===== config.mk =====
export PLATFORM = asap7
export DESIGN_NAME = filtro_interp_pipe
export DESIGN_NICKNAME = d
export VERILOG_FILES = /design/src/rtl/filtro_interp_pkg.sv /design/src/rtl/filtro_interp_pipe_tap.sv /design/src/rtl/filtro_interp_pipe.sv
export SDC_FILE = /design/constraint.sdc
export NUM_CORES = 1
export LEC_CHECK = 0
export ABC_AREA = 0
export BUFFER_PORTS_ARGS = -buffer_cell BUFx3_ASAP7_75t_R
export CAP_MARGIN = 20
export CORE_ASPECT_RATIO = 0.75
export CORE_MARGIN = 2
export CORE_UTILIZATION = 65
export CORNER = TC
export CTS_BUF_LIST = BUFx8_ASAP7_75t_R
export DETAILED_ROUTE_END_ITERATION = 10
export GPL_ROUTABILITY_DRIVEN = 0
export PLACE_DENSITY = 0.86
export REMOVE_ABC_BUFFERS = 1
export SYNTH_ARGS = -nofsm -noshare
export SYNTH_HDL_FRONTEND = slang
export SYNTH_SLANG_ARGS = --single-unit

===== constraint.sdc =====
# times in ps, capacitances in fF
create_clock -name clk -period 1180 [get_ports clk]
set_clock_uncertainty 5 [all_clocks]
set_input_delay 236 -clock clk [delete_from_list [all_inputs] [get_ports clk]]
set_output_delay 236 -clock clk [all_outputs]
set_load 10 [all_outputs]

===== src/rtl/filtro_interp_pkg.sv =====
// Shared types and constants for the 8-tap fractional-sample interpolation filter.
package filtro_interp_pkg;

    typedef enum logic [1:0] {
        FRAC_INT = 2'd0,
        FRAC_Q   = 2'd1,
        FRAC_H   = 2'd2,
        FRAC_3Q  = 2'd3
    } frac_e;

    localparam int unsigned TAPS        = 8;
    localparam int unsigned NFRAC       = 4;
    localparam int unsigned PAIRS       = 4;
    localparam int unsigned SHIFT       = 6;
    localparam int unsigned ROUND_CONST = 32;
    localparam int unsigned FILL_W      = 4;

    typedef logic signed [7:0] coef_t;

    // Rows indexed by frac, columns by tap w0..w7; every row sums to 64.
    localparam coef_t COEF [NFRAC][TAPS] = '{
        '{ 8'sd0,  8'sd0,   8'sd0,  8'sd64,  8'sd0,   8'sd0,  8'sd0,  8'sd0},
        '{-8'sd1,  8'sd4, -8'sd10,  8'sd58,  8'sd17, -8'sd5,  8'sd1,  8'sd0},
        '{-8'sd1,  8'sd4, -8'sd11,  8'sd40,  8'sd40, -8'sd11, 8'sd4, -8'sd1},
        '{ 8'sd0,  8'sd1,  -8'sd5,  8'sd17,  8'sd58, -8'sd10, 8'sd4, -8'sd1}
    };

endpackage


===== src/rtl/filtro_interp_pipe_tap.sv =====
// Combinational weighted sum, split into pair sums (before S1) and the final
// round/shift (after S1). Products are constant shift/add networks muxed by frac.
module filtro8_tap
    import filtro_interp_pkg::*;
#(
    parameter int unsigned IN_WIDTH  = 10,
    parameter int unsigned OUT_WIDTH = IN_WIDTH + 1,
    parameter int unsigned ROUND     = 0
) (
    input  logic signed [IN_WIDTH-1:0]  win      [TAPS],
    input  frac_e                       frac,
    output logic signed [IN_WIDTH+7:0]  pair_c   [PAIRS],
    input  logic signed [IN_WIDTH+7:0]  pair_q   [PAIRS],
    output logic signed [OUT_WIDTH-1:0] result_c
);

    localparam int unsigned ACC_W = IN_WIDTH + 8;
    localparam logic signed [ACC_W-1:0] RND = (ROUND != 0) ? ACC_W'(ROUND_CONST) : '0;

    // Constant coefficient -> sum of shifted copies, negated for negative taps.
    function automatic logic signed [ACC_W-1:0] mul_const(
        input logic signed [IN_WIDTH-1:0] x,
        input coef_t                      c
    );
        logic signed [ACC_W-1:0] xe;
        logic signed [ACC_W-1:0] acc;
        logic [7:0]              mag;
        xe  = ACC_W'(x);
        acc = '0;
        mag = c[7] ? 8'(-c) : 8'(c);
        for (int b = 0; b < 8; b++) begin
            if (mag[b]) acc = acc + (xe <<< b);
        end
        return c[7] ? -acc : acc;
    endfunction

    logic signed [ACC_W-1:0] prod [NFRAC][TAPS];
    logic signed [ACC_W-1:0] sum_c;

    always_comb begin
        for (int f = 0; f < NFRAC; f++) begin
            for (int t = 0; t < TAPS; t++) begin
                prod[f][t] = mul_const(win[t], COEF[f][t]);
            end
        end
    end

    always_comb begin
        for (int p = 0; p < PAIRS; p++) begin
            pair_c[p] = prod[frac][2*p] + prod[frac][2*p+1];
        end
    end

    // Arithmetic shift gives floor division, so negative values truncate toward -inf.
    always_comb begin
        sum_c = RND;
        for (int p = 0; p < PAIRS; p++) begin
            sum_c = sum_c + pair_q[p];
        end
        result_c = OUT_WIDTH'(sum_c >>> SHIFT);
    end

endmodule


===== src/rtl/filtro_interp_pipe.sv =====
// Streaming 8-tap fractional-sample interpolator: sliding window, two pipeline
// stages, ready/valid on both sides with a global stall.
module filtro_interp_pipe
    import filtro_interp_pkg::*;
#(
    parameter int unsigned IN_WIDTH  = 10,
    parameter int unsigned OUT_WIDTH = IN_WIDTH + 1,
    parameter int unsigned ROUND     = 0
) (
    input  logic                        clk,
    input  logic                        rst,
    input  logic                        in_valid,
    output logic                        in_ready,
    input  logic signed [IN_WIDTH-1:0]  in_data,
    input  logic [1:0]                  in_frac,
    input  logic                        in_line_start,
    output logic                        out_valid,
    input  logic                        out_ready,
    output logic signed [OUT_WIDTH-1:0] out_data
);

    localparam int unsigned ACC_W = IN_WIDTH + 8;
    localparam logic [FILL_W-1:0] FILL_FULL = FILL_W'(TAPS);

    logic signed [IN_WIDTH-1:0]  win_q  [TAPS];
    logic [FILL_W-1:0]           fill_q;
    logic [FILL_W-1:0]           fill_next_c;
    frac_e                       frac_q;
    logic                        v0_q;
    logic                        v1_q;
    logic signed [ACC_W-1:0]     pair_c [PAIRS];
    logic signed [ACC_W-1:0]     pair_q [PAIRS];
    logic signed [OUT_WIDTH-1:0] result_c;
    logic                        stall_c;
    logic                        accept_c;
    logic                        launch_c;

    // The whole pipeline freezes while the output holds an unaccepted result.
    assign stall_c  = out_valid && !out_ready;
    assign in_ready = !stall_c;
    assign accept_c = in_valid && in_ready;

    always_comb begin
        fill_next_c = fill_q;
        if (in_line_start) begin
            fill_next_c = FILL_W'(1);
        end else if (fill_q != FILL_FULL) begin
            fill_next_c = fill_q + FILL_W'(1);
        end
        launch_c = accept_c && (fill_next_c == FILL_FULL);
    end

    always_ff @(posedge clk or posedge rst) begin
        if (rst) begin
            for (int t = 0; t < TAPS; t++) begin
                win_q[t] <= '0;
            end
            for (int p = 0; p < PAIRS; p++) begin
                pair_q[p] <= '0;
            end
            fill_q    <= '0;
            frac_q    <= FRAC_INT;
            v0_q      <= 1'b0;
            v1_q      <= 1'b0;
            out_valid <= 1'b0;
            out_data  <= '0;
        end else if (!stall_c) begin
            if (accept_c) begin
                for (int t = 0; t < TAPS - 1; t++) begin
                    win_q[t] <= win_q[t+1];
                end
                win_q[TAPS-1] <= in_data;
                fill_q        <= fill_next_c;
                frac_q        <= frac_e'(in_frac);
            end
            // Bubbles advance like results; only the valid bits distinguish them.
            v0_q <= launch_c;
            for (int p = 0; p < PAIRS; p++) begin
                pair_q[p] <= pair_c[p];
            end
            v1_q      <= v0_q;
            out_valid <= v1_q;
            if (v1_q) begin
                out_data <= result_c;
            end
        end
    end

    filtro8_tap #(
        .IN_WIDTH  (IN_WIDTH),
        .OUT_WIDTH (OUT_WIDTH),
        .ROUND     (ROUND)
    ) u_tap (
        .win      (win_q),
        .frac     (frac_q),
        .pair_c   (pair_c),
        .pair_q   (pair_q),
        .result_c (result_c)
    );

endmodule


==> results.md, run 1 <==
- Synthesized cell area: 271 um2
- Most frequent cells in the layout: INVx1, AO21x1, OA21x2
- Core area: 407 um2
- Minimum clock period: 1066 ps
- Initial Util: 0.667
- Reg clk slew, reported paths: 21 ps
- Max Cap Viol: 0
- Clk root buf: BUFx8
- Rows: 64
- Die ar.: 599 um2
- Fin area: 280 um2
- Die Span Y: 21.7 um
- Synth warnings: 1
- Hold_buf cts: 0
- # clock sinks: 160
- WHS: 55.2 ps
- Gates resized, CTS repair: 0
- Largest net degree at the start of global routing: 101
- CTS tree: built
- Placed cells: 2316
- Global-route usage over all layers: 0.114
- CP peak stage delay: 185 ps
- DP Area: 274 um2
- ANT nets after route: 0
- CP Launch Type: flip-flop
- Final antenna diode count: 0
- Worst slew pin tran: 345 ps
- IO Port Bufs: 29
- Count of final setup violators: 0
- Post-DR wirelength/cell: 2.48 um
- Crit path max fanout: 13
- First-pass GRT wire length: 9110 um
- Arr. time, crit path: 1104 ps
- First-pass DRT Iterations: 6
- Synth cell types: 51
- Die width: 27.6 um
- Final Hold Viols: 0
- WL final: 5810 um
- Vias/cell: 8.57
- Reg area: 60.7 um2
- Via count: 20100
- CP Capture Type: flip-flop
- Crit path required time: 1218 ps
- Fraction of registers with async set/reset: 1.00
- Crit-path cells: INVx1, FAx1, XNOR2x2, XNOR2x2, FAx1, INVx1, FAx1, OR3x1, OA21x2, OA211x2, OA33x2, OA211x2, AO222x2, XNOR2x1, AO222x2, OR2x2, INVx2, OA21x2, AOI21x1, AO21x1, FAx1, AOI21x1
- Status: finished with violations
- Slew Viols, Final: 40
- Vias in the first global route: 17500
- Predominant post-synthesis flop cell: DFFASRHQNx1
- Final std cells w/o fill: 2348
- Gr ovfl total: 0
- Area grow syn2layout: 3.14%
- Post-DP HPWL: 4230 um
- Cell count after synthesis: 2137
- Final Cycle Share: 0.904
- RSZ-0062 raised after global routing: no
- Seq/Total Area, Yosys: 0.223
- CP most frequent cell: FAx1
- H-tree depth: 4
- Critical path class: flip-flop to flip-flop
- Peak Freq: 938 MHz
- Worst-Skew Late Latency: 71 ps
- Worst slew margin: -0.0776
- Multi-input logic area: 189 um2
- Yosys reg bits: 160
- Syn_area_per_cell: 0.127 um2
- # IOs: 30
- Min-Delay Path Class: flip-flop to flip-flop
- Slowest-stage cell, CP: FAx1
- DRC viols: 0
- Clock tree buffer depth: 2
- Iteration-0 DRC Markers: 698
- Final #Nets: 2335
- Most common cell after layout, fill and taps aside: INVx1
- Clock buffer count from CTS: 17
- Post-CTS Setup Bufs: 0
- Share of layout cells above drive strength 1: 0.360
- Fill count: 1922
- Failing checks: max-slew violations
critical path, delay by kind of cell (launching register included):
family	cells	cell delay, ps
flops	1	110
buf+inv	3	112
simple gates	2	73
xor+xnor	3	115
fa+ha+maj	4	306
compound gates	10	315
routing by layer:
| layer | global-route usage | up-vias | wire length, um |
|---|---|---|---|
| M1 | - | 7036 | - |
| M2 | 0.292 | 11100 | 1920 |
| M3 | 0.220 | 1834 | 2800 |
| M4 | 0.0315 | 102 | 1030 |
| M5 | 0.0125 | 0 | 62 |
| M6 | 0 | 0 | 0 |
| M7 | 0 | - | 0 |
final timing paths:
| path | startpoint | to | slack [ps] | cells after the start |
|---|---|---|---|---|
| setup / recovery | win_q[33] | pair_q[33] | 114 | 22 |
| hold / removal | pair_q[54] | pair_q[54] | 55 | 1 |
| setup reg to reg | win_q[33] | pair_q[33] | 114 | 22 |
| hold reg to reg | pair_q[54] | pair_q[54] | 55 | 1 |
| max in group asynchronous | rst | win_q[38] | 813 | 3 |
| min in group asynchronous | rst | win_q[76] | 174 | 2 |
stage by stage:
step / util / worst slack [ps] / TNS, ps
after detailed placement: 0.674 / 126 / 0
final: 0.688 / 114 / 0
after CTS: 0.688 / 118 / 0
after floorplan: - / -279 / -19811
after global routing: 0.688 / 75.2 / 0
after global placement: 0.674 / 148 / 0
cell type report:
type,count,area share
Multi-Input combinational cell,1596,0.674
Clock buffer,17,0.0106
Timing Repair Buffer,43,0.0143
Tap cell,128,0.0133
Tie cell,160,0.0250
Inverter,229,0.0365
Clock inverter,15,0.00984
Sequential cell,160,0.217
cell families (layout without fill, tap and decap cells):
| logic type | after synthesis | count (layout) | synth area share |
|---|---|---|---|
| fa+ha+maj | 185 | 185 | 0.119 |
| simple gates | 575 | 575 | 0.192 |
| xor+xnor | 209 | 209 | 0.124 |
| flops | 160 | 160 | 0.223 |
| buf+inv | 380 | 304 | 0.0814 |
| other cells | 1 | 160 | 0.000161 |
| compound gates | 627 | 627 | 0.260 |
cells in the mapped netlist (all sizes together) (4+ instances only):
cell type / count / area share
AND2: 114 / 0.037
AND3: 77 / 0.025
AND4: 20 / 0.0076
AND5: 4 / 0.0017
AO21: 187 / 0.060
AO211: 5 / 0.0043
AO22: 13 / 0.0063
AO221: 22 / 0.012
AO32: 21 / 0.0090
AOI21: 45 / 0.019
AOI211: 9 / 0.0058
AOI22: 11 / 0.0059
AOI221: 6 / 0.0045
BUF: 151 / 0.044
DFFASRHQN: 160 / 0.22
FA: 111 / 0.083
INV: 229 / 0.037
MAJ: 74 / 0.036
NAND2: 142 / 0.046
NAND3: 6 / 0.0035
NOR2: 53 / 0.017
NOR3: 5 / 0.0030
OA21: 172 / 0.065
OA211: 55 / 0.024
OA22: 11 / 0.0059
OA222: 6 / 0.0039
OA31: 11 / 0.0089
OAI21: 37 / 0.016
OAI22: 6 / 0.0032
OR2: 52 / 0.017
OR3: 70 / 0.023
OR4: 28 / 0.011
OR5: 4 / 0.0018
XNOR2: 159 / 0.094
XOR2: 50 / 0.030
sequential cells by signal, summed over array words and instances, names as in the netlist:
register   count
fill_q         4
v1_q           1
win_q         80
frac_q         2
pair_q        60
v0_q           1
out_data      11
out_valid      1
Power of run 1 is not shown: default switching activity piles up to over one toggle a cycle in this logic, so the estimate is an artifact.
==> inputs of run 2 (changes only) <==
Settings changed: BUFFER_PORTS_ARGS -buffer_cell BUFx3_ASAP7_75t_R to default, CORE_UTILIZATION 65 to 66, DONT_BUFFER_PORTS from default to 1, PLACE_DENSITY 0.86 to 0.87.
==> results.md, run 2 (synthesis gave the netlist of run 1 again) <==
- Share of layout cells above drive strength 1: 0.351 (was 0.360)
- Global-route usage over all layers: 0.116 (was 0.114)
- Iteration-0 DRC Markers: 622 (was 698)
- Count of final setup violators: 0 (unchanged)
- Most flops, register: win_q (unchanged)
- Die ar.: 591 um2 (was 599 um2)
- Reg clk slew, reported paths: 19 ps (was 21 ps)
- Final #Nets: 2307 (was 2335)
- Initial Util: 0.673 (was 0.667)
- Core area: 403 um2 (was 407 um2)
- Worst slew pin tran: 266 ps (was 345 ps)
- Gates resized, CTS repair: 0 (unchanged)
- First-pass DRT Iterations: 6 (unchanged)
- H-tree depth: 4 (unchanged)
- Post-DP HPWL: 4190 um (was 4230 um)
- Max Cap Viol: 0 (unchanged)
- Vias in the first global route: 17300 (was 17500)
- Via count: 20000 (was 20100)
- Post-CTS Setup Bufs: 0 (unchanged)
- Placed cells: 2286 (was 2316)
- Status: finished clean (was finished with violations)
- Final std cells w/o fill: 2320 (was 2348)
- # IOs: 30 (unchanged)
- Buf+Inv Stages, Crit Path: 3 (unchanged)
- RSZ-0062 raised after global routing: no (unchanged)
- Final Cycle Share: 0.899 (was 0.904)
- Min-Delay Path Class: flip-flop to flip-flop (unchanged)
- Peak Freq: 943 MHz (was 938 MHz)
- CP Launch Type: flip-flop (unchanged)
- Post-DR wirelength/cell: 2.47 um (was 2.48 um)
- Die Span Y: 21.6 um (was 21.7 um)
- Arr. time, crit path: 1102 ps (was 1104 ps)
- Critical path class: flip-flop to flip-flop (unchanged)
- Most common cell after layout, fill and taps aside: INVx1 (unchanged)
- Crit path max fanout: 13 (unchanged)
- Biggest regs: win_q x80, pair_q x60, out_data x11 (unchanged)
- Worst reg2reg path startpoint: win_q[33] (unchanged)
- Crit path max-delay family: compound AO/OA/AOI/OAI gates (unchanged)
- Max reg flops: 80 (unchanged)
- Die width: 27.4 um (was 27.6 um)
- CP most frequent cell: FAx1 (unchanged)
- Slowest-stage cell, CP: FAx1 (unchanged)
- Final Hold Viols: 0 (unchanged)
- Hold_buf cts: 0 (unchanged)
- Worst slew margin: 0.169 (was -0.0776)
- CP startpoint: win_q[33] (unchanged)
- Clock tree buffer depth: 2 (unchanged)
- Worst-Skew Late Latency: 71 ps (about the same)
- CP Capture Type: flip-flop (unchanged)
- WL final: 5740 um (was 5810 um)
- Vias/cell: 8.62 (was 8.57)
- Crit-path cells: INVx1, FAx1, XNOR2x2, XNOR2x2, FAx1, INVx1, FAx1, OR3x1, OA21x2, OA211x2, OA33x2, OA211x2, AO222x2, XNOR2x1, AO222x2, OR2x2, INVx2, OA21x2, AOI21x1, AO21x1, FAx1, AOI21x1 (unchanged)
- IO Port Bufs: 0 (was 29)
- Multi-input logic area: 189 um2 (unchanged)
- Pre-CTS setup slack: 126 ps (about the same)
- Largest net degree at the start of global routing: 130 (was 101)
- Area grow syn2layout: 2.32% (was 3.14%)
- Reg area: 60.7 um2 (unchanged)
- Gr ovfl total: 0 (unchanged)
- # clock sinks: 160 (unchanged)
- ANT nets after route: 0 (unchanged)
- Rows: 64 (unchanged)
- Slew Viols, Final: 0 (was 40)
- Worst Hold Launch: pair_q[54] (unchanged)
- Crit path required time: 1221 ps (was 1218 ps)
- Fill count: 1916 (was 1922)
- CTS tree: built (unchanged)
- CP peak stage delay: 183 ps (was 185 ps)
- Setup ws final: 120 ps (was 114 ps)
- Minimum clock period: 1060 ps (was 1066 ps)
- DRC viols: 0 (unchanged)
- Clock buffer count from CTS: 17 (unchanged)
- Most frequent cells in the layout: INVx1, AO21x1, OA21x2 (unchanged)
- First-pass GRT wire length: 9060 um (was 9110 um)
- Final antenna diode count: 0 (unchanged)
- Clk root buf: BUFx8 (unchanged)
-- run 2: cell types whose count changed in the layout (fill, tap and decap cells not counted) --
cell          change
INVx6             +2
BUFx8             +1
CKINVDCx10        -1
INVx1             +1
BUFx6f            +1
BUFx3            -30
INVx3             +1
CKINVDCx6p67      -1
INVx8             -4
BUFx10            -1
CKINVDCx5p33      +1
BUFx24            +2
-- run 2: path summary, 6_finish.rpt --
kind / endpoint / slack, ps / depth (start not counted)
worst min-delay path: pair_q[54] / 53 / 1
worst max register to register: pair_q[33] / 120 / 22
worst max-delay path: pair_q[33] / 120 / 22
max in group asynchronous: win_q[42] / 824 / 4
min in group asynchronous: win_q[75] / 148 / 1
worst min register to register: pair_q[54] / 53 / 1
-- run 2: per-layer routing --
metal,routed length [um],GRT usage
M4,1050,0.0351
M2,1870,0.293
M7,0,0
M6,5,0
M3,2750,0.223
M5,66,0.0123
-- run 2: area by class of cell --
cell class,count,area share
multi-input combinational,1596,0.679
clock inverter,14,0.00772
clock buffer,18,0.0113
sequential,160,0.218
tap,128,0.0134
inverter,229,0.0367
tie,160,0.0252
timing repair buffer,15,0.00787
-- run 2: per-stage QoR --
stage	util	area, um2	hold slack, ps	setup TNS, ps
2_1_floorplan	-	266	50.1	-19811
3_3_place_gp	0.674	272	53.1	0
3_5_place_dp	0.674	272	53.0	0
4_1_cts	0.687	277	52.5	0
5_1_grt	0.689	278	55.5	0
6_report	0.689	278	52.9	0
Power of run 2 is left out for the same reason.
==> inputs of run 3 (changes only) <==
Settings changed: CORE_MARGIN 2 to 1, CORE_UTILIZATION 66 to 70, GPL_TIMING_DRIVEN from default to 0, PLACE_DENSITY 0.87 to 0.91.
Clock period 1180 ps to 1230 ps, I/O delays scaled along.
==> results.md, run 3 (synthesis gave the netlist of run 1 again) <==
- Status: finished clean (unchanged)
- Crit path required time: 1274 ps (was 1221 ps)
- First-pass GRT wire length: 9080 um (was 9060 um)
- Final antenna diode count: 0 (unchanged)
- CP Launch Type: flip-flop (unchanged)
- Biggest regs: win_q x80, pair_q x60, out_data x11 (unchanged)
- Rows: 62 (was 64)
- Minimum clock period: 1162 ps (was 1060 ps)
- Area grow syn2layout: 3.83% (was 2.32%)
- RSZ-0062 raised after global routing: no (unchanged)
- Crit path max fanout: 17 (was 13)
- Count of final setup violators: 0 (unchanged)
- Die ar.: 471 um2 (was 591 um2)
- Slew Viols, Final: 0 (unchanged)
- Worst slew margin: 0.156 (was 0.169)
- Most frequent cells in the layout: INVx1, AO21x1, OA21x2 (unchanged)
- Hold_buf cts: 0 (unchanged)
- Post-DR wirelength/cell: 2.47 um (about the same)
- Post-DP HPWL: 4300 um (was 4190 um)
- Vias in the first global route: 17900 (was 17300)
- Core area: 380 um2 (was 403 um2)
- Final Hold Viols: 0 (unchanged)
- Fill count: 1575 (was 1916)
- ANT nets after route: 0 (unchanged)
- WL final: 5760 um (was 5740 um)
- Gates resized, CTS repair: 0 (unchanged)
- Final #Nets: 2317 (was 2307)
- Setup TNS: 0 ps (unchanged)
- Worst slew pin tran: 270 ps (was 266 ps)
- Most common cell after layout, fill and taps aside: INVx1 (unchanged)
- WL M3: 2900 um (was 2750 um)
- Share of layout cells above drive strength 1: 0.355 (was 0.351)
- Min-Delay Path Class: flip-flop to flip-flop (unchanged)
- DRC viols: 0 (unchanged)
- H-tree depth: 4 (unchanged)
- Reg clk slew, reported paths: 20 ps (was 19 ps)
- Peak Freq: 860 MHz (was 943 MHz)
- IO Port Bufs: 0 (unchanged)
- Post-CTS Setup Bufs: 0 (unchanged)
- Clock tree buffer depth: 2 (unchanged)
- Max Cap Viol: 0 (unchanged)
- Worst-Skew Late Latency: 71 ps (about the same)
- Gr ovfl total: 0 (unchanged)
- Max layer used: M6 (unchanged)
- Die Span Y: 19.1 um (was 21.6 um)
- Critical path class: flip-flop to flip-flop (unchanged)
- WHS: 53.6 ps (was 52.9 ps)
- Final Cycle Share: 0.945 (was 0.899)
- Vias/cell: 8.71 (was 8.62)
- CTS tree: built (unchanged)
- CP most frequent cell: FAx1 (unchanged)
- Iteration-0 DRC Markers: 678 (was 622)
- First-pass DRT Iterations: 6 (unchanged)
- Clock buffer count from CTS: 17 (unchanged)
- Routed length on M2: 1740 um (was 1870 um)
- Largest net degree at the start of global routing: 65 (was 130)
- CP peak stage delay: 169 ps (was 183 ps)
- Global-route usage over all layers: 0.147 (was 0.116)
- # clock sinks: 160 (unchanged)
- Die width: 24.7 um (was 27.4 um)
- Slowest-stage cell, CP: FAx1 (unchanged)
- Arr. time, crit path: 1206 ps (was 1102 ps)
- Routed length on M4: 1030 um (was 1050 um)
- # IOs: 30 (unchanged)
- CP Capture Type: flip-flop (unchanged)
- Via count: 20300 (was 20000)
- Most flops, register: win_q (unchanged)
- Max reg flops: 80 (unchanged)
- Initial Util: 0.715 (was 0.673)
- Clk root buf: BUFx8 (unchanged)
- Crit-path cells: INVx1, FAx1, INVx1, FAx1, OR2x2, FAx1, INVx1, FAx1, OR3x1, OA21x2, OA211x2, OA33x2, OA211x2, AO222x2, XNOR2x1, AO222x2, OR2x2, INVx2, OA21x2, AOI21x1, AO21x1, FAx1, AOI21x1 (was INVx1, FAx1, XNOR2x2, XNOR2x2, FAx1, INVx1, FAx1, OR3x1, OA21x2, OA211x2, OA33x2, OA211x2, AO222x2, XNOR2x1, AO222x2, OR2x2, INVx2, OA21x2, AOI21x1, AO21x1, FAx1, AOI21x1)
==> run 3: worst max-delay path: cells and delay by family, from the launching register on <==
family | cells | cell delay (ps)
AOI/OAI and AO/OA | 10 | 321
buffers and inverters | 4 | 166
DFF | 1 | 122
and+or+nand+nor | 3 | 109
adders and majority gates | 5 | 392
xor gates and xnor gates | 1 | 22
==> run 3: final cells by class <==
type	count	area [um2]	area share
Multi-Input combinational cell	1596	189	0.669
Sequential cell	160	60.7	0.215
Inverter	229	10.2	0.0362
Tie cell	160	7.00	0.0248
Timing Repair Buffer	25	6.04	0.0214
Tap cell	124	3.62	0.0128
Clock buffer	17	2.97	0.0106
Clock inverter	15	2.70	0.00957
==> run 3: metal layers <==
metal  vias to the layer above  global-route usage
M2                       11100               0.354
M6                           0            0.000132
M7                           -            0.000359
M3                        2030               0.301
M4                         108              0.0421
M5                           4              0.0191
M1                        7000                   -
==> run 3: worst paths after layout <==
| check | from | end | cells after the start | slack [ps] |
|---|---|---|---|---|
| setup / recovery | win_q[34] | pair_q[33] | 23 | 68 |
| hold / removal | v1_q | out_valid | 1 | 54 |
| setup reg to reg | win_q[34] | pair_q[33] | 23 | 68 |
| hold reg to reg | v1_q | out_valid | 1 | 54 |
| max in group asynchronous | rst | win_q[41] | 4 | 884 |
| min in group asynchronous | rst | win_q[76] | 1 | 158 |
==> run 3: through the flow <==
step                      std cells  setup slack (ps)  utilization  instance area [um2]
after CTS                      2326              83.9        0.742                  282
final                          2326              67.7        0.742                  282
after detailed placement       2294              81.7        0.727                  276
after global placement         2269              -690        0.711                  270
after global routing           2326              38.8        0.742                  282
after floorplan                2145              -239            -                  266
Power of run 3 is left out for the same reason.
